The PDK used here is IHP SG13G2 with a modified .lib file: the timing, capacitance and power values were changed, while the .lef, .gds and wire RC files are unchanged. All results below are for the modified .lib, and differ from what the original PDK gives.

==> src/rtl/mvd_search_sched.sv <==
// mvd_search_sched: full-search motion-vector candidate scheduler.
// Walks a (2R+1)^2 square window around a latched centre, issues candidates
// to an external cost datapath with a bounded number in flight, tracks the
// issued coordinates in a tag FIFO, and keeps the lowest-cost candidate.
module mvd_search_sched #(
  parameter int MAX_OUT = 4,
  parameter int RANGE_W = 4
) (
  input  logic               ap_clk,
  input  logic               ap_rst,
  input  logic               ap_start,
  input  logic               abort,
  input  logic [15:0]        center_x,
  input  logic [15:0]        center_y,
  input  logic [RANGE_W-1:0] range,
  output logic               cost_start,
  output logic [15:0]        cost_x,
  output logic [15:0]        cost_y,
  input  logic               cost_vld,
  input  logic [63:0]        cost_val,
  output logic               ap_idle,
  output logic               ap_ready,
  output logic               ap_done,
  output logic [15:0]        best_x,
  output logic [15:0]        best_y,
  output logic [63:0]        best_cost,
  output logic [15:0]        eval_cnt,
  output logic               aborted,
  output logic               err_sticky
);

  localparam int AW = (MAX_OUT > 1) ? $clog2(MAX_OUT) : 1;
  localparam int OW = RANGE_W + 1;
  localparam logic [AW:0]   MAX_CNT   = (AW+1)'(MAX_OUT);
  localparam logic [AW:0]   CNT_ONE   = (AW+1)'(1);
  localparam logic [AW-1:0] PTR_ONE   = AW'(1);
  localparam logic [OW-1:0] OFF_ONE   = OW'(1);
  localparam logic [63:0]   COST_INIT = 64'hFFFF_FFFF_FFFF_FFFF;

  typedef enum logic [1:0] {
    S_IDLE  = 2'd0,
    S_ISSUE = 2'd1,
    S_DRAIN = 2'd2,
    S_DONE  = 2'd3
  } state_t;

  state_t          state_q, state_d;
  logic [15:0]     cx_q, cx_d, cy_q, cy_d;
  logic [RANGE_W-1:0] r_q, r_d;
  logic [OW-1:0]   dx_q, dx_d, dy_q, dy_d;
  logic [AW-1:0]   wr_ptr_q, wr_ptr_d, rd_ptr_q, rd_ptr_d;
  logic [AW:0]     out_cnt_q, out_cnt_d;
  logic [15:0]     tag_x_q [MAX_OUT];
  logic [15:0]     tag_y_q [MAX_OUT];
  logic            first_q, first_d;
  logic [15:0]     best_x_q, best_x_d, best_y_q, best_y_d;
  logic [63:0]     best_cost_q, best_cost_d;
  logic [15:0]     eval_cnt_q, eval_cnt_d;
  logic            aborted_q, aborted_d, err_q, err_d;
  logic            ap_idle_q, ap_idle_d, ap_done_q, ap_done_d;
  logic            issue_s, accept_s, last_s;
  logic [OW-1:0]   r_ext_s, start_neg_s;

  // Candidate coordinates: centre plus sign-extended offset, wrapping mod 2^16.
  assign r_ext_s     = {1'b0, r_q};
  assign start_neg_s = {OW{1'b0}} - {1'b0, range};
  assign last_s      = (dx_q == r_ext_s) && (dy_q == r_ext_s);
  assign cost_x      = cx_q + {{(16-OW){dx_q[OW-1]}}, dx_q};
  assign cost_y      = cy_q + {{(16-OW){dy_q[OW-1]}}, dy_q};
  assign cost_start  = issue_s;

  // Issue/accept qualification: a returning result frees a slot in the same cycle.
  always_comb begin
    issue_s  = 1'b0;
    accept_s = cost_vld && (state_q == S_ISSUE || state_q == S_DRAIN) && (out_cnt_q != '0);
    if (state_q == S_ISSUE && !abort) begin
      if (out_cnt_q < MAX_CNT) issue_s = 1'b1;
      else                     issue_s = cost_vld;
    end else begin
      issue_s = 1'b0;
    end
  end

  // Next-state, window walk, tag bookkeeping and best-candidate tracking.
  always_comb begin
    state_d     = state_q;
    cx_d        = cx_q;
    cy_d        = cy_q;
    r_d         = r_q;
    dx_d        = dx_q;
    dy_d        = dy_q;
    wr_ptr_d    = wr_ptr_q;
    rd_ptr_d    = rd_ptr_q;
    out_cnt_d   = out_cnt_q;
    first_d     = first_q;
    best_x_d    = best_x_q;
    best_y_d    = best_y_q;
    best_cost_d = best_cost_q;
    eval_cnt_d  = eval_cnt_q;
    aborted_d   = aborted_q;
    err_d       = err_q;

    case (state_q)
      S_IDLE: begin
        if (ap_start) begin
          cx_d        = center_x;
          cy_d        = center_y;
          r_d         = range;
          dx_d        = start_neg_s;
          dy_d        = start_neg_s;
          first_d     = 1'b1;
          best_x_d    = 16'd0;
          best_y_d    = 16'd0;
          best_cost_d = COST_INIT;
          eval_cnt_d  = 16'd0;
          aborted_d   = 1'b0;
          err_d       = 1'b0;
          state_d     = S_ISSUE;
        end else begin
          state_d = S_IDLE;
        end
      end
      S_ISSUE: begin
        if (abort) begin
          aborted_d = 1'b1;
          state_d   = S_DRAIN;
        end else if (issue_s) begin
          if (last_s) begin
            state_d = S_DRAIN;
          end else if (dx_q == r_ext_s) begin
            dx_d = {OW{1'b0}} - r_ext_s;
            dy_d = dy_q + OFF_ONE;
          end else begin
            dx_d = dx_q + OFF_ONE;
          end
        end else begin
          state_d = S_ISSUE;
        end
      end
      S_DRAIN: begin
        if (out_cnt_q == '0) state_d = S_DONE;
        else                 state_d = S_DRAIN;
      end
      S_DONE:  state_d = S_IDLE;
      default: state_d = S_IDLE;
    endcase

    if (accept_s) begin
      if (first_q || (cost_val < best_cost_q)) begin
        best_x_d    = tag_x_q[rd_ptr_q];
        best_y_d    = tag_y_q[rd_ptr_q];
        best_cost_d = cost_val;
      end else begin
        best_cost_d = best_cost_d;
      end
      first_d = 1'b0;
      if (eval_cnt_q != 16'hFFFF) eval_cnt_d = eval_cnt_q + 16'd1;
      else                        eval_cnt_d = eval_cnt_q;
    end else if (cost_vld) begin
      err_d = 1'b1;
    end else begin
      err_d = err_d;
    end

    if (issue_s)  wr_ptr_d = wr_ptr_q + PTR_ONE;
    else          wr_ptr_d = wr_ptr_q;
    if (accept_s) rd_ptr_d = rd_ptr_q + PTR_ONE;
    else          rd_ptr_d = rd_ptr_q;

    case ({issue_s, accept_s})
      2'b10:   out_cnt_d = out_cnt_q + CNT_ONE;
      2'b01:   out_cnt_d = out_cnt_q - CNT_ONE;
      default: out_cnt_d = out_cnt_q;
    endcase
  end

  // Handshake flags are registered decodes of the next state.
  always_comb begin
    ap_idle_d = (state_d == S_IDLE);
    ap_done_d = (state_d == S_DONE);
  end

  // Tag FIFO storage: coordinates of each issued candidate, read back in order.
  always_ff @(posedge ap_clk) begin
    if (issue_s) begin
      tag_x_q[wr_ptr_q] <= cost_x;
      tag_y_q[wr_ptr_q] <= cost_y;
    end
  end

  // Control and result state with asynchronous reset.
  always_ff @(posedge ap_clk or posedge ap_rst) begin
    if (ap_rst) begin
      state_q     <= S_IDLE;
      cx_q        <= 16'd0;
      cy_q        <= 16'd0;
      r_q         <= '0;
      dx_q        <= '0;
      dy_q        <= '0;
      wr_ptr_q    <= '0;
      rd_ptr_q    <= '0;
      out_cnt_q   <= '0;
      first_q     <= 1'b1;
      best_x_q    <= 16'd0;
      best_y_q    <= 16'd0;
      best_cost_q <= COST_INIT;
      eval_cnt_q  <= 16'd0;
      aborted_q   <= 1'b0;
      err_q       <= 1'b0;
      ap_idle_q   <= 1'b1;
      ap_done_q   <= 1'b0;
    end else begin
      state_q     <= state_d;
      cx_q        <= cx_d;
      cy_q        <= cy_d;
      r_q         <= r_d;
      dx_q        <= dx_d;
      dy_q        <= dy_d;
      wr_ptr_q    <= wr_ptr_d;
      rd_ptr_q    <= rd_ptr_d;
      out_cnt_q   <= out_cnt_d;
      first_q     <= first_d;
      best_x_q    <= best_x_d;
      best_y_q    <= best_y_d;
      best_cost_q <= best_cost_d;
      eval_cnt_q  <= eval_cnt_d;
      aborted_q   <= aborted_d;
      err_q       <= err_d;
      ap_idle_q   <= ap_idle_d;
      ap_done_q   <= ap_done_d;
    end
  end

  assign ap_idle    = ap_idle_q;
  assign ap_ready   = ap_idle_q;
  assign ap_done    = ap_done_q;
  assign best_x     = best_x_q;
  assign best_y     = best_y_q;
  assign best_cost  = best_cost_q;
  assign eval_cnt   = eval_cnt_q;
  assign aborted    = aborted_q;
  assign err_sticky = err_q;

endmodule
==> config.mk <==
export PLATFORM = ihp-sg13g2
export DESIGN_NAME = mvd_search_sched
export DESIGN_NICKNAME = d
export VERILOG_FILES = /design/src/rtl/mvd_search_sched.sv
export SDC_FILE = /design/constraint.sdc
export NUM_CORES = 1
export LEC_CHECK = 0
export BUFFER_PORTS_ARGS = -buffer_cell sg13g2_buf_2
export CAP_MARGIN = 30
export CORE_UTILIZATION = 50
export CTS_BUF_LIST = sg13g2_buf_16
export DETAILED_ROUTE_END_ITERATION = 16
export LIB_FILES = /design/modified/sg13g2_stdcell_typ_1p20V_25C.lib
export PLACE_DENSITY = 0.73
export REMOVE_ABC_BUFFERS = 1
export SLEW_MARGIN = 40
export SYNTH_ARGS = -nofsm -noshare
export SYNTH_HDL_FRONTEND = slang
export SYNTH_SLANG_ARGS = --single-unit
==> constraint.sdc <==
create_clock -name ap_clk -period 6 [get_ports ap_clk]
set_input_delay 0.3 -clock ap_clk [delete_from_list [all_inputs] [get_ports ap_clk]]
set_output_delay 0.3 -clock ap_clk [all_outputs]
set_load 0.005 [all_outputs]
==> ihp-sg13g2_excerpts/config.mk <==
# Excerpt of ihp-sg13g2/config.mk
# The design's config.mk overrides what is set with ?=.
export DONT_USE_CELLS += \
sg13g2_lgcp_1 \
sg13g2_sighold \
sg13g2_slgcp_1 \
sg13g2_dfrbp_2
export MIN_ROUTING_LAYER    ?= Metal2
export MAX_ROUTING_LAYER    ?= Metal5
==> ihp-sg13g2_excerpts/tech.lef <==
# Excerpt of ihp-sg13g2/lef/sg13g2_tech.lef
LAYER Metal1
  TYPE ROUTING ;
  DIRECTION HORIZONTAL ;
  PITCH 0.42 ;
  WIDTH 0.16 ;
END Metal1
LAYER Metal2
  TYPE ROUTING ;
  DIRECTION VERTICAL ;
  PITCH 0.48 ;
  WIDTH 0.20 ;
END Metal2
LAYER Metal3
  TYPE ROUTING ;
  DIRECTION HORIZONTAL ;
  PITCH 0.42 ;
  WIDTH 0.20 ;
END Metal3
LAYER Metal4
  TYPE ROUTING ;
  DIRECTION VERTICAL ;
  PITCH 0.48 ;
  WIDTH 0.20 ;
END Metal4
LAYER Metal5
  TYPE ROUTING ;
  DIRECTION HORIZONTAL ;
  PITCH 0.42 ;
  WIDTH 0.20 ;
END Metal5
# Excerpt of ihp-sg13g2/lef/sg13g2_stdcell.lef
SITE CoreSite
  CLASS CORE ;
  SIZE 0.48 BY 3.78 ;
END CoreSite
==> ihp-sg13g2_excerpts/setRC.tcl <==
# Excerpt of ihp-sg13g2/setRC.tcl
# Resistance in kohm and capacitance in pF, per um of wire. Final timing uses extracted values instead.
set_layer_rc -layer Metal2 -resistance 2.53519E-03 -capacitance 1.69121E-04
set_layer_rc -layer Metal3 -resistance 1.54329E-03 -capacitance 1.82832E-04
set_layer_rc -layer Metal4 -resistance 6.31424E-04 -capacitance 1.66454E-04
set_layer_rc -layer Metal5 -resistance 6.84051E-04 -capacitance 8.57431E-05
set_wire_rc -signal -resistance 2.07259E-03 -capacitance 1.73072E-04
set_wire_rc -clock -resistance 2.48603E-03 -capacitance 1.44812E-04
==> ihp-sg13g2_excerpts/modified/cells.lib <==
/* modified .lib: these are not the original PDK's values */
/* An excerpt, not the whole library; the values are the modified ones that the flow read. Cells:
   for some kinds of gate, the type with the most instances after synthesis. Some cells of the worst
   setup path after layout are included. Delay tables are given for some arcs of that path, cut to
   the rows and columns near its slews and loads. Where several tables fit an arc's edges, the
   slowest sets its delay; tables that set no delay on this path are left out. The other tables are
   samples, cut to their first index points. Everything else is left out. */
/* /design/modified/sg13g2_stdcell_typ_1p20V_25C.lib (modified) */
library (sg13g2_stdcell_typ_1p20V_25C) {
  delay_model : table_lookup;
  capacitive_load_unit (1,pf);
  leakage_power_unit : "1pW";
  time_unit : "1ns";
  voltage_unit : "1V";
  nom_voltage : 1.2;
  power_lut_template (POWER_7x7ds1) {
    variable_1 : input_transition_time;
    variable_2 : total_output_net_capacitance;
  }
  lu_table_template (TIMING_DELAY_7x7ds1) {
    variable_1 : input_net_transition;
    variable_2 : total_output_net_capacitance;
  }
  power_lut_template (passive_POWER_7x1ds1) {
    variable_1 : input_transition_time;
  }
  cell (sg13g2_a21oi_1) {
    area : 9.072;
    cell_leakage_power : 157.978;
    pin (Y) {
      direction : "output";
      function : "!((A1*A2)+B1)";
    }
    pin (A1) {
      direction : "input";
      capacitance : 0.00331531;
      rise_capacitance : 0.00328451;
      fall_capacitance : 0.00334611;
    }
    pin (A2) {
      direction : "input";
      capacitance : 0.00335444;
      rise_capacitance : 0.0034054;
      fall_capacitance : 0.00330348;
    }
    pin (B1) {
      direction : "input";
      capacitance : 0.00316612;
      rise_capacitance : 0.00324368;
      fall_capacitance : 0.00308857;
    }
  }
  cell (sg13g2_a221oi_1) {
    area : 14.5152;
    pin (Y) {
      direction : "output";
      function : "!((A1*A2)+(B1*B2)+C1)";
      timing () {
        related_pin : "C1";
        timing_sense : negative_unate;
        timing_type : combinational;
        when : "(!A1 * !A2 * B1 * !B2)";
        cell_fall (TIMING_DELAY_7x7ds1) {
          index_1 ("0.174, 0.3294");
          index_2 ("0.001, 0.0234, 0.039");
          values ( \
            "0.0720862, 0.178932, 0.228398", \
            "0.092135, 0.238661, 0.301792" \
          );
        }
      }
    }
    pin (A1) {
      direction : "input";
      capacitance : 0.00326321;
      rise_capacitance : 0.00323537;
      fall_capacitance : 0.00329104;
    }
    pin (A2) {
      direction : "input";
      capacitance : 0.00330272;
      rise_capacitance : 0.00335584;
      fall_capacitance : 0.00324961;
    }
    pin (B1) {
      direction : "input";
      capacitance : 0.00321698;
      rise_capacitance : 0.00320783;
      fall_capacitance : 0.00322614;
    }
    pin (B2) {
      direction : "input";
      capacitance : 0.00332265;
      rise_capacitance : 0.00339378;
      fall_capacitance : 0.00325153;
    }
    pin (C1) {
      direction : "input";
      capacitance : 0.00314149;
      rise_capacitance : 0.00322671;
      fall_capacitance : 0.00305627;
    }
  }
  cell (sg13g2_and2_1) {
    area : 9.072;
    cell_leakage_power : 93.5748;
    pin (X) {
      direction : "output";
      function : "(A*B)";
      timing () {
        related_pin : "A";
        timing_sense : positive_unate;
        timing_type : combinational;
        cell_rise (TIMING_DELAY_7x7ds1) {
          index_1 ("0.0186, 0.0966");
          index_2 ("0.001, 0.0234");
          values ( \
            "0.109391, 0.222885", \
            "0.162504, 0.277604" \
          );
        }
      }
    }
    pin (A) {
      direction : "input";
      capacitance : 0.00279682;
      rise_capacitance : 0.00279881;
      fall_capacitance : 0.00279481;
    }
    pin (B) {
      direction : "input";
      capacitance : 0.00278973;
      rise_capacitance : 0.00284845;
      fall_capacitance : 0.00273101;
    }
  }
  cell (sg13g2_buf_1) {
    area : 7.2576;
    cell_leakage_power : 84.9441;
    pin (X) {
      direction : "output";
      function : "A";
    }
    pin (A) {
      direction : "input";
      capacitance : 0.00215022;
      rise_capacitance : 0.00217809;
      fall_capacitance : 0.00212235;
    }
  }
  cell (sg13g2_buf_2) {
    area : 9.072;
    pin (X) {
      direction : "output";
      function : "A";
      timing () {
        related_pin : "A";
        timing_sense : positive_unate;
        timing_type : combinational;
        cell_rise (TIMING_DELAY_7x7ds1) {
          index_1 ("0.3294, 0.6408, 1.263");
          index_2 ("0.001, 0.0468, 0.078");
          values ( \
            "0.296416, 0.445651, 0.529209", \
            "0.389818, 0.558233, 0.640914", \
            "0.516215, 0.714816, 0.799111" \
          );
        }
      }
    }
    pin (A) {
      direction : "input";
      capacitance : 0.0024883;
      rise_capacitance : 0.00252985;
      fall_capacitance : 0.00244674;
    }
  }
  cell (sg13g2_dfrbpq_1) {
    area : 48.9888;
    cell_leakage_power : 393.097;
    pin (Q) {
      direction : "output";
      function : "IQ";
      timing () {
        related_pin : "CLK";
        timing_sense : non_unate;
        timing_type : rising_edge;
        cell_rise (TIMING_DELAY_7x7ds1) {
          index_1 ("0.0186, 0.0966, 0.174");
          index_2 ("0.039, 0.0648");
          values ( \
            "0.484716, 0.616238", \
            "0.554735, 0.685602", \
            "0.601468, 0.732315" \
          );
        }
      }
    }
    pin (CLK) {
      direction : "input";
      capacitance : 0.00254811;
      rise_capacitance : 0.0027318;
      fall_capacitance : 0.00233379;
      internal_power () {
        rise_power (passive_POWER_7x1ds1) {
          index_1 ("0.0186, 0.0966, 0.174");
          values ( \
            "0.0122619, 0.0118332, 0.0118625" \
          );
        }
      }
    }
    pin (D) {
      direction : "input";
      capacitance : 0.00130605;
      rise_capacitance : 0.00129677;
      fall_capacitance : 0.00131534;
    }
    pin (RESET_B) {
      direction : "input";
      capacitance : 0.00467973;
      rise_capacitance : 0.00468886;
      fall_capacitance : 0.00467211;
    }
    ff (IQ,IQN) {
      clear : "RESET_B'";
      clocked_on : "CLK";
      next_state : "D";
    }
  }
  cell (sg13g2_inv_1) {
    area : 5.4432;
    cell_leakage_power : 62.3732;
    pin (Y) {
      direction : "output";
      function : "!(A)";
      timing () {
        related_pin : "A";
        timing_sense : negative_unate;
        timing_type : combinational;
        cell_rise (TIMING_DELAY_7x7ds1) {
          index_1 ("0.0186, 0.0966");
          index_2 ("0.001, 0.0234");
          values ( \
            "0.0339318, 0.14008", \
            "0.0657251, 0.210175" \
          );
        }
      }
    }
    pin (A) {
      direction : "input";
      capacitance : 0.00223661;
      rise_capacitance : 0.00227698;
      fall_capacitance : 0.00219625;
    }
  }
  cell (sg13g2_mux2_1) {
    area : 18.144;
    cell_leakage_power : 229.095;
    pin (X) {
      direction : "output";
      function : "(!S*A0)+(S*A1)";
      timing () {
        related_pin : "A0";
        timing_sense : positive_unate;
        timing_type : combinational;
        cell_rise (TIMING_DELAY_7x7ds1) {
          index_1 ("0.0186, 0.0966, 0.174");
          index_2 ("0.001, 0.0234");
          values ( \
            "0.0847611, 0.160528", \
            "0.122863, 0.198986", \
            "0.14879, 0.225872" \
          );
        }
      }
      internal_power () {
        related_pin : "S";
        rise_power (POWER_7x7ds1) {
          index_1 ("0.0186, 0.0966, 0.174");
          index_2 ("0.001, 0.0234");
          values ( \
            "0.0110737, 0.011538", \
            "0.0109622, 0.011403", \
            "0.0109242, 0.0112786" \
          );
        }
      }
    }
    pin (A0) {
      direction : "input";
      capacitance : 0.00269713;
      rise_capacitance : 0.00273832;
      fall_capacitance : 0.00265594;
    }
    pin (A1) {
      direction : "input";
      capacitance : 0.00279807;
      rise_capacitance : 0.00283909;
      fall_capacitance : 0.00275705;
    }
    pin (S) {
      direction : "input";
      capacitance : 0.0048988;
      rise_capacitance : 0.00494369;
      fall_capacitance : 0.00485391;
    }
  }
  cell (sg13g2_nand2_1) {
    area : 7.2576;
    cell_leakage_power : 54.4346;
    pin (Y) {
      direction : "output";
      function : "!(A*B)";
    }
    pin (A) {
      direction : "input";
      capacitance : 0.00239532;
      rise_capacitance : 0.00242994;
      fall_capacitance : 0.0023607;
    }
    pin (B) {
      direction : "input";
      capacitance : 0.00247184;
      rise_capacitance : 0.0025697;
      fall_capacitance : 0.00237397;
    }
  }
  cell (sg13g2_nand4_1) {
    area : 10.8864;
    pin (Y) {
      direction : "output";
      function : "!(A*B*C*D)";
      timing () {
        related_pin : "C";
        timing_sense : negative_unate;
        timing_type : combinational;
        cell_fall (TIMING_DELAY_7x7ds1) {
          index_1 ("0.3294, 0.6408");
          index_2 ("0.0234, 0.039");
          values ( \
            "0.665983, 0.901979", \
            "0.813648, 1.07043" \
          );
        }
      }
    }
    pin (A) {
      direction : "input";
      capacitance : 0.00238295;
      rise_capacitance : 0.00240905;
      fall_capacitance : 0.00235685;
    }
    pin (B) {
      direction : "input";
      capacitance : 0.00249858;
      rise_capacitance : 0.00257879;
      fall_capacitance : 0.00241836;
    }
    pin (C) {
      direction : "input";
      capacitance : 0.00251413;
      rise_capacitance : 0.00260489;
      fall_capacitance : 0.00242337;
    }
    pin (D) {
      direction : "input";
      capacitance : 0.00248945;
      rise_capacitance : 0.00259065;
      fall_capacitance : 0.00238826;
    }
  }
  cell (sg13g2_nor2_1) {
    area : 7.2576;
    cell_leakage_power : 71.3142;
    pin (Y) {
      direction : "output";
      function : "!(A+B)";
    }
    pin (A) {
      direction : "input";
      capacitance : 0.00322312;
      rise_capacitance : 0.00319291;
      fall_capacitance : 0.00325333;
    }
    pin (B) {
      direction : "input";
      capacitance : 0.0030942;
      rise_capacitance : 0.00317234;
      fall_capacitance : 0.00301606;
    }
  }
  cell (sg13g2_nor2_2) {
    area : 10.8864;
    pin (Y) {
      direction : "output";
      function : "!(A+B)";
      timing () {
        related_pin : "B";
        timing_sense : negative_unate;
        timing_type : combinational;
        cell_fall (TIMING_DELAY_7x7ds1) {
          index_1 ("0.174, 0.3294, 0.6408, 1.263");
          index_2 ("0.001, 0.0234, 0.039");
          values ( \
            "0.0947345, 0.220085, 0.275933", \
            "0.118127, 0.29319, 0.367663", \
            "0.14775, 0.394971, 0.501751", \
            "0.181587, 0.527567, 0.682042" \
          );
        }
      }
    }
    pin (A) {
      direction : "input";
      capacitance : 0.00615152;
      rise_capacitance : 0.00610306;
      fall_capacitance : 0.00619998;
    }
    pin (B) {
      direction : "input";
      capacitance : 0.00594058;
      rise_capacitance : 0.00609619;
      fall_capacitance : 0.00578496;
    }
  }
  cell (sg13g2_o21ai_1) {
    area : 9.072;
    cell_leakage_power : 93.7136;
    pin (Y) {
      direction : "output";
      function : "!((A1+A2)*B1)";
      timing () {
        related_pin : "A1";
        timing_sense : negative_unate;
        timing_type : combinational;
        cell_rise (TIMING_DELAY_7x7ds1) {
          index_1 ("0.0186, 0.0966");
          index_2 ("0.001, 0.0234, 0.039");
          values ( \
            "0.114299, 0.382402, 0.565983", \
            "0.163046, 0.437815, 0.621879" \
          );
        }
      }
    }
    pin (A1) {
      direction : "input";
      capacitance : 0.0034727;
      rise_capacitance : 0.00356811;
      fall_capacitance : 0.00337729;
    }
    pin (A2) {
      direction : "input";
      capacitance : 0.00344082;
      rise_capacitance : 0.00363337;
      fall_capacitance : 0.00324827;
    }
    pin (B1) {
      direction : "input";
      capacitance : 0.00330592;
      rise_capacitance : 0.00339861;
      fall_capacitance : 0.00321323;
    }
  }
  cell (sg13g2_or2_1) {
    area : 9.072;
    cell_leakage_power : 75.8307;
    pin (X) {
      direction : "output";
      function : "(A+B)";
      timing () {
        related_pin : "A";
        timing_sense : positive_unate;
        timing_type : combinational;
        cell_rise (TIMING_DELAY_7x7ds1) {
          index_1 ("0.0186, 0.0966");
          index_2 ("0.001, 0.0234");
          values ( \
            "0.069331, 0.150479", \
            "0.115042, 0.196834" \
          );
        }
      }
    }
    pin (A) {
      direction : "input";
      capacitance : 0.00251812;
      rise_capacitance : 0.00250849;
      fall_capacitance : 0.00252775;
    }
    pin (B) {
      direction : "input";
      capacitance : 0.00234306;
      rise_capacitance : 0.00239594;
      fall_capacitance : 0.00229018;
    }
  }
  cell (sg13g2_tiehi) {
    area : 7.2576;
    cell_leakage_power : 57.4854;
    pin (L_HI) {
      direction : "output";
      function : "1";
    }
  }
  cell (sg13g2_xnor2_1) {
    area : 14.5152;
    cell_leakage_power : 183.081;
    pin (Y) {
      direction : "output";
      function : "!(A^B)";
      timing () {
        related_pin : "B";
        timing_sense : non_unate;
        timing_type : combinational;
        cell_rise (TIMING_DELAY_7x7ds1) {
          index_1 ("0.0966, 0.174");
          index_2 ("0.0234, 0.039, 0.0648");
          values ( \
            "0.352443, 0.499654, 0.742103", \
            "0.40831, 0.5571, 0.799574" \
          );
        }
      }
      internal_power () {
        related_pin : "B";
        rise_power (POWER_7x7ds1) {
          index_1 ("0.0186, 0.0966");
          index_2 ("0.001, 0.0234, 0.039");
          values ( \
            "0.00922741, 0.00918906, 0.00897971", \
            "0.00883627, 0.00901914, 0.0089747" \
          );
        }
      }
    }
    pin (A) {
      direction : "input";
      capacitance : 0.00416012;
      rise_capacitance : 0.00418469;
      fall_capacitance : 0.00413556;
    }
    pin (B) {
      direction : "input";
      capacitance : 0.00376535;
      rise_capacitance : 0.00378111;
      fall_capacitance : 0.00374959;
    }
  }
}
# results with the modified .lib
; ---- The excerpt's cells in the synthesized netlist
[synth_cell_usage]
columns = cell_type, count, area_um2
row1 = dfrbpq_1, 300, 14696.6
row2 = mux2_1, 185, 3356.6
row3 = inv_1, 102, 555.2
row4 = o21ai_1, 81, 734.8
row5 = nor2_1, 77, 558.8
row6 = a21oi_1, 74, 671.3
row7 = a221oi_1, 68, 987.0
row8 = buf_1, 66, 479.0
row9 = nand2_1, 64, 464.5
row10 = xnor2_1, 62, 899.9
row11 = and2_1, 49, 444.5
row12 = nand4_1, 16, 174.2
row13 = or2_1, 15, 136.1
row14 = buf_2, 13, 117.9
row15 = nor2_2, 6, 65.3
row16 = tiehi, 1, 7.3
row17 = types not in the excerpt (22), 289, 4759.7
row18 = all cells, 1468, 29108.9

; ---- Slew, load and delay along the final worst setup path
; Loads are pin plus wire capacitance. Wire resistance can move a delay away from a plain table lookup.
[layout_launch]
path_kind = register to output
launch_clock_arrival_ns = 0.5793
[layout_arcs]
columns = cell_type, pins, edge_in_out, wire_delay_in_ns, input_transition_ns, fanout, load_pF, arc_delay_ns, out_arrival_ns
row1 = dfrbpq_1, CLK to Q, rise to rise, 0.0000, 0.0509, 8, 0.0447, 0.5424, 1.1217
row2 = nor2_2, B to Y, rise to fall, 0.0003, 0.3400, 2, 0.0110, 0.1985, 1.3205
row3 = nor3_2, B to Y, fall to rise, 0.0001, 0.1529, 2, 0.0096, 0.2747, 1.5953
row4 = a221oi_1, C1 to Y, rise to fall, 0.0001, 0.2185, 2, 0.0204, 0.1800, 1.7754
row5 = nor2_2, B to Y, fall to rise, 0.0005, 0.2052, 8, 0.0327, 0.3934, 2.1692
row6 = nand4_1, C to Y, rise to fall, 0.0003, 0.3374, 6, 0.0350, 0.8455, 3.0150
row7 = nor3_2, A to Y, fall to rise, 0.0010, 0.7701, 2, 0.0099, 0.4103, 3.4262
row8 = nor2_1, A to Y, rise to fall, 0.0001, 0.3167, 1, 0.0048, 0.2060, 3.6323
row9 = xnor2_1, B to Y, fall to rise, 0.0000, 0.1438, 5, 0.0264, 0.4150, 4.0474
row10 = buf_2, A to X, rise to rise, 0.0006, 0.4016, 1, 0.0081, 0.3417, 4.3897
[layout_path_end]
arrival_time_ns = 4.3899
required_time_ns = 5.7000
path_slack_ns = 1.3101

# results with the modified .lib
==> qor_table.md <==
| Metric | Value |
|:---|:---|
| Area taken by flip-flops and latches | 14700 µm² |
| Launching element type of the critical path | flop |
| Overall via count from detail_route | 12600 |
| Starting Density | 50.7% |
| Clock latency at the later pin of the worst-skew pair | 580 ps |
| Mean number of vias per cell | 6.27 |
| Count of endpoints failing hold in the final timing report | 0 |
| Post-route insts no fill | 2007 |
| Number of buffers inserted by port buffering | 254 |
| Critical Path, Cell by Cell | nor2_2, nor3_2, a221oi_1, nor2_2, nand4_1, nor3_2, nor2_1, xnor2_1, buf_2 |
| Area of the die | 76300 µm² |
| Post-route Metal2 wirelength | 30.7 mm |
| Critical Path RT | 5700 ps |
| Total Metal3 wirelength after detailed routing | 28.1 mm |
| H-Tree Level Count | 3 |
| Crit path depth | 9 |
| Largest area contributor in the synthesized netlist | sg13g2_dfrbpq_1 |
| Number of routed nets with antenna violations | 0 |
| Timing-limited maximum frequency | 213 MHz |
| Hold/Removal Path Class | in2reg |
| Count of max-cap constraint violations | 0 |
| Outcome | completed |
| # Taps | 0 |
| Final total power | 10.1 mW |
| Setup ws final | 1310 ps |
| Lkg Pwr | 1550 nW |
| Endpoint type of the worst setup path | output port |
| Seq/Total Area, Yosys | 50.5% |
| Largest voltage drop on the vdd net | 6.73 mV |
| Arrival time at the worst endpoint | 4390 ps |
| Worst slack at placement | 1570 ps |
| Height of the die | 276 µm |
| Clock skew after layout | 15.1 ps |
| CTS Hold Bufs | 78 |
| Final number of max-transition violations | 0 |
| Final TNS setup | 0 ps |
| First-iteration detailed-routing DRC count | 783 |
| Total number of clock tree sinks | 300 |
| Family with the most delay on the worst path | simple AND/OR/NAND/NOR gates |
| Post-synthesis sequential element count | 300 |
| Kind of critical path | reg2out |
| Maximum number of buffers from clock root to sink | 3 |
| Post-CTS Repair Setup Buffers | 0 |
| Detailed-route DRC error count | 0 |
| Tot GR Track Use | 10.2% |
| Maximum fanout count along the critical path | 8 |
| Launch instance of the worst min-delay path | center_x[3] |
| Crit path buffers/inverters | 1 |
| Power Density | 285 nW/µm² |
| Post-route standard cell area excluding fillers | 35500 µm² |
| RR Startpoint | state_q[1] |
| Post-DP HPWL | 46.4 mm |
| Via count of the first global-routing pass | 13200 |
| Number of nets at the end of the flow | 2111 |
| Number of top-level pins | 255 |
| Hold path cells | 3 |
| Post-detailed-routing wire length | 60.5 mm |
| Worst hold slack | 43.6 ps |
| Number of unique standard cell types used by synthesis | 38 |
| Metal4 routed wirelength | 1.65 mm |
| Destination of the worst register-to-register timing path | best_cost[57] |
| DR WL/cell | 30.1 µm |
| Clock transition at the registers of the reported paths | 50 ps |
| Site Rows | 63 |
| Overflow left after global routing | 0 |
| Share of Yosys cell area claimed by the top area cell type | 50.5% |
| Final setup violation count | 0 |
| # diodes | 0 |
| Antenna violations before repair | 0 |
| Flop-to-flop setup slack | 1650 ps |
| Cell total after placement | 1878 |
| Global-route wire length before repair | 93.2 mm |
| Area growth, synth to finish | 21.9% |
| Fraction of final layout cells with drive strength greater than 1 | 18.6% |
| CP max stage delay | 850 ps |
| List of most frequent post-synthesis cells | sg13g2_dfrbpq_1, sg13g2_mux2_1, sg13g2_inv_1 |
| Cell with the most instances after synthesis | sg13g2_dfrbpq_1 |
| Number of fillers in the final layout | 2772 |
| Area used by multi-input combinational logic | 12400 µm² |
| Avg Synthesized Cell Area | 19.8 µm² |
| Maximum number of pins on one net before global-route repair | 9 |
| Main area contributors after synthesis | sg13g2_dfrbpq_1, sg13g2_mux2_1, sg13g2_mux4_1 |
| Placer Congestion | 0.520 |
| Number of gates resized after cts | 0 |
| Cell area after placement | 31900 µm² |
| Endpoint of the worst hold-timing path | cx_q[3] |
| Transition time at the pin with the least slew margin | 1100 ps |
| Final Util | 61.8% |
| Total of warnings raised by yosys | 1 |
| Setup repair after global routing missed its margin | false |
| Most common flop cell mapped by yosys | sg13g2_dfrbpq_1 |
| Share of the cycle needed by the critical path after routing | 78.2% |
| Horizontal extent of the die | 276 µm |
| Syn Inst Count | 1468 |
| CTS tree | built |
| FF-to-FF path depth | 13 |
| Highest-delay cell along the critical path | sg13g2_nand4_1 |
| Mapped Area | 29100 µm² |
| Number of detailed-route iterations in the first pass | 5 |
| Root Buffer Master | sg13g2_buf_16 |
| Placeable core region | 57400 µm² |
| Pins over their fanout limit | 0 |
| Fin crit period | 4690 ps |
| CTS Buf Count | 47 |
| Headroom to the max-slew limit | 56.3% |
flip-flops by register name (all words and copies together) (netlist names), 3 cells and up:
| register | flops |
|---|---|
| best_cost | 64 |
| tag_x_q | 64 |
| tag_y_q | 64 |
| best_x | 16 |
| best_y | 16 |
| cx_q | 16 |
| cy_q | 16 |
| eval_cnt | 16 |
| dx_q | 5 |
| dy_q | 5 |
| r_q | 4 |
| out_cnt_q | 3 |
report_power, final:
| part | internal (mW) | switching, mW |
|---|---|---|
| Sequential | 4.34 | 0.489 |
| Combinational | 1.82 | 1.54 |
| Clock | 1.34 | 0.567 |
routing by layer:
layer	vias up	global-route usage (%)	part of all wire [%]
Metal4	0	0.327	2.7
Metal1	6420	-	-
Metal2	5873	24.5	51
Metal3	297	16.7	46
Metal5	-	0	0
worst reg2reg max path, stage by stage, from the launching register on:
cell	delay [ps]
sg13g2_dfrbpq_1	430
sg13g2_nand2b_1	280
sg13g2_nand2_1	220
sg13g2_nand3_1	200
sg13g2_buf_1	380
sg13g2_nor2_1	300
sg13g2_nand4_1	310
sg13g2_a21oi_1	260
sg13g2_buf_1	390
sg13g2_buf_1	360
sg13g2_buf_1	350
sg13g2_buf_1	410
sg13g2_a221oi_1	120
sg13g2_a21oi_2	100
area by class of cell:
type	count	area share, %
Clock buffer	49	6.27
Clock inverter	1	0.0307
Multi-Input combinational cell	950	35.0
Inverter	103	1.59
Timing Repair Buffer	476	13.1
Sequential cell	300	41.4
Tie cell	128	2.62
logic make-up (layout without fill, tap and decap cells):
logic type             after synthesis  count (layout)  synth area share, %
buffers and inverters              217             629                 6.89
multiplexers                       217             217                 15.7
AO/OA/AOI/OAI                      302             302                 11.7
other                                1             128               0.0249
flip-flops                         300             300                 50.5
XOR/XNOR                            98              98                 4.89
AND/OR/NAND/NOR                    333             333                 10.3
cell usage in the layout, fill, tap and decap left out, types with 68 or more instances in the layout:
cell                  netlist  final
sg13g2_a21oi_1             74     74
sg13g2_a221oi_1            68     68
sg13g2_buf_1               66    136
sg13g2_buf_2               13    261
sg13g2_dfrbpq_1           300    300
sg13g2_dlygate4sd3_1        0     79
sg13g2_inv_1              102    102
sg13g2_mux2_1             185    185
sg13g2_nor2_1              77     77
sg13g2_o21ai_1             81     81
sg13g2_tiehi                1    128
worst max-delay path by stage:
stage	startpoint	end	slack [ps]
floorplan	state_q[0]	eval_cnt[12]	180
global placement	state_q[1]	tag_x_q[0][11]	1720
detailed placement	state_q[1]	tag_x_q[0][0]	1570
CTS	dy_q[1]	cost_y[13]	1290
global route	dy_q[1]	cost_y[13]	910
finish	dy_q[1]	cost_y[13]	1310
No activity file was read; power rests on OpenSTA's default activity.
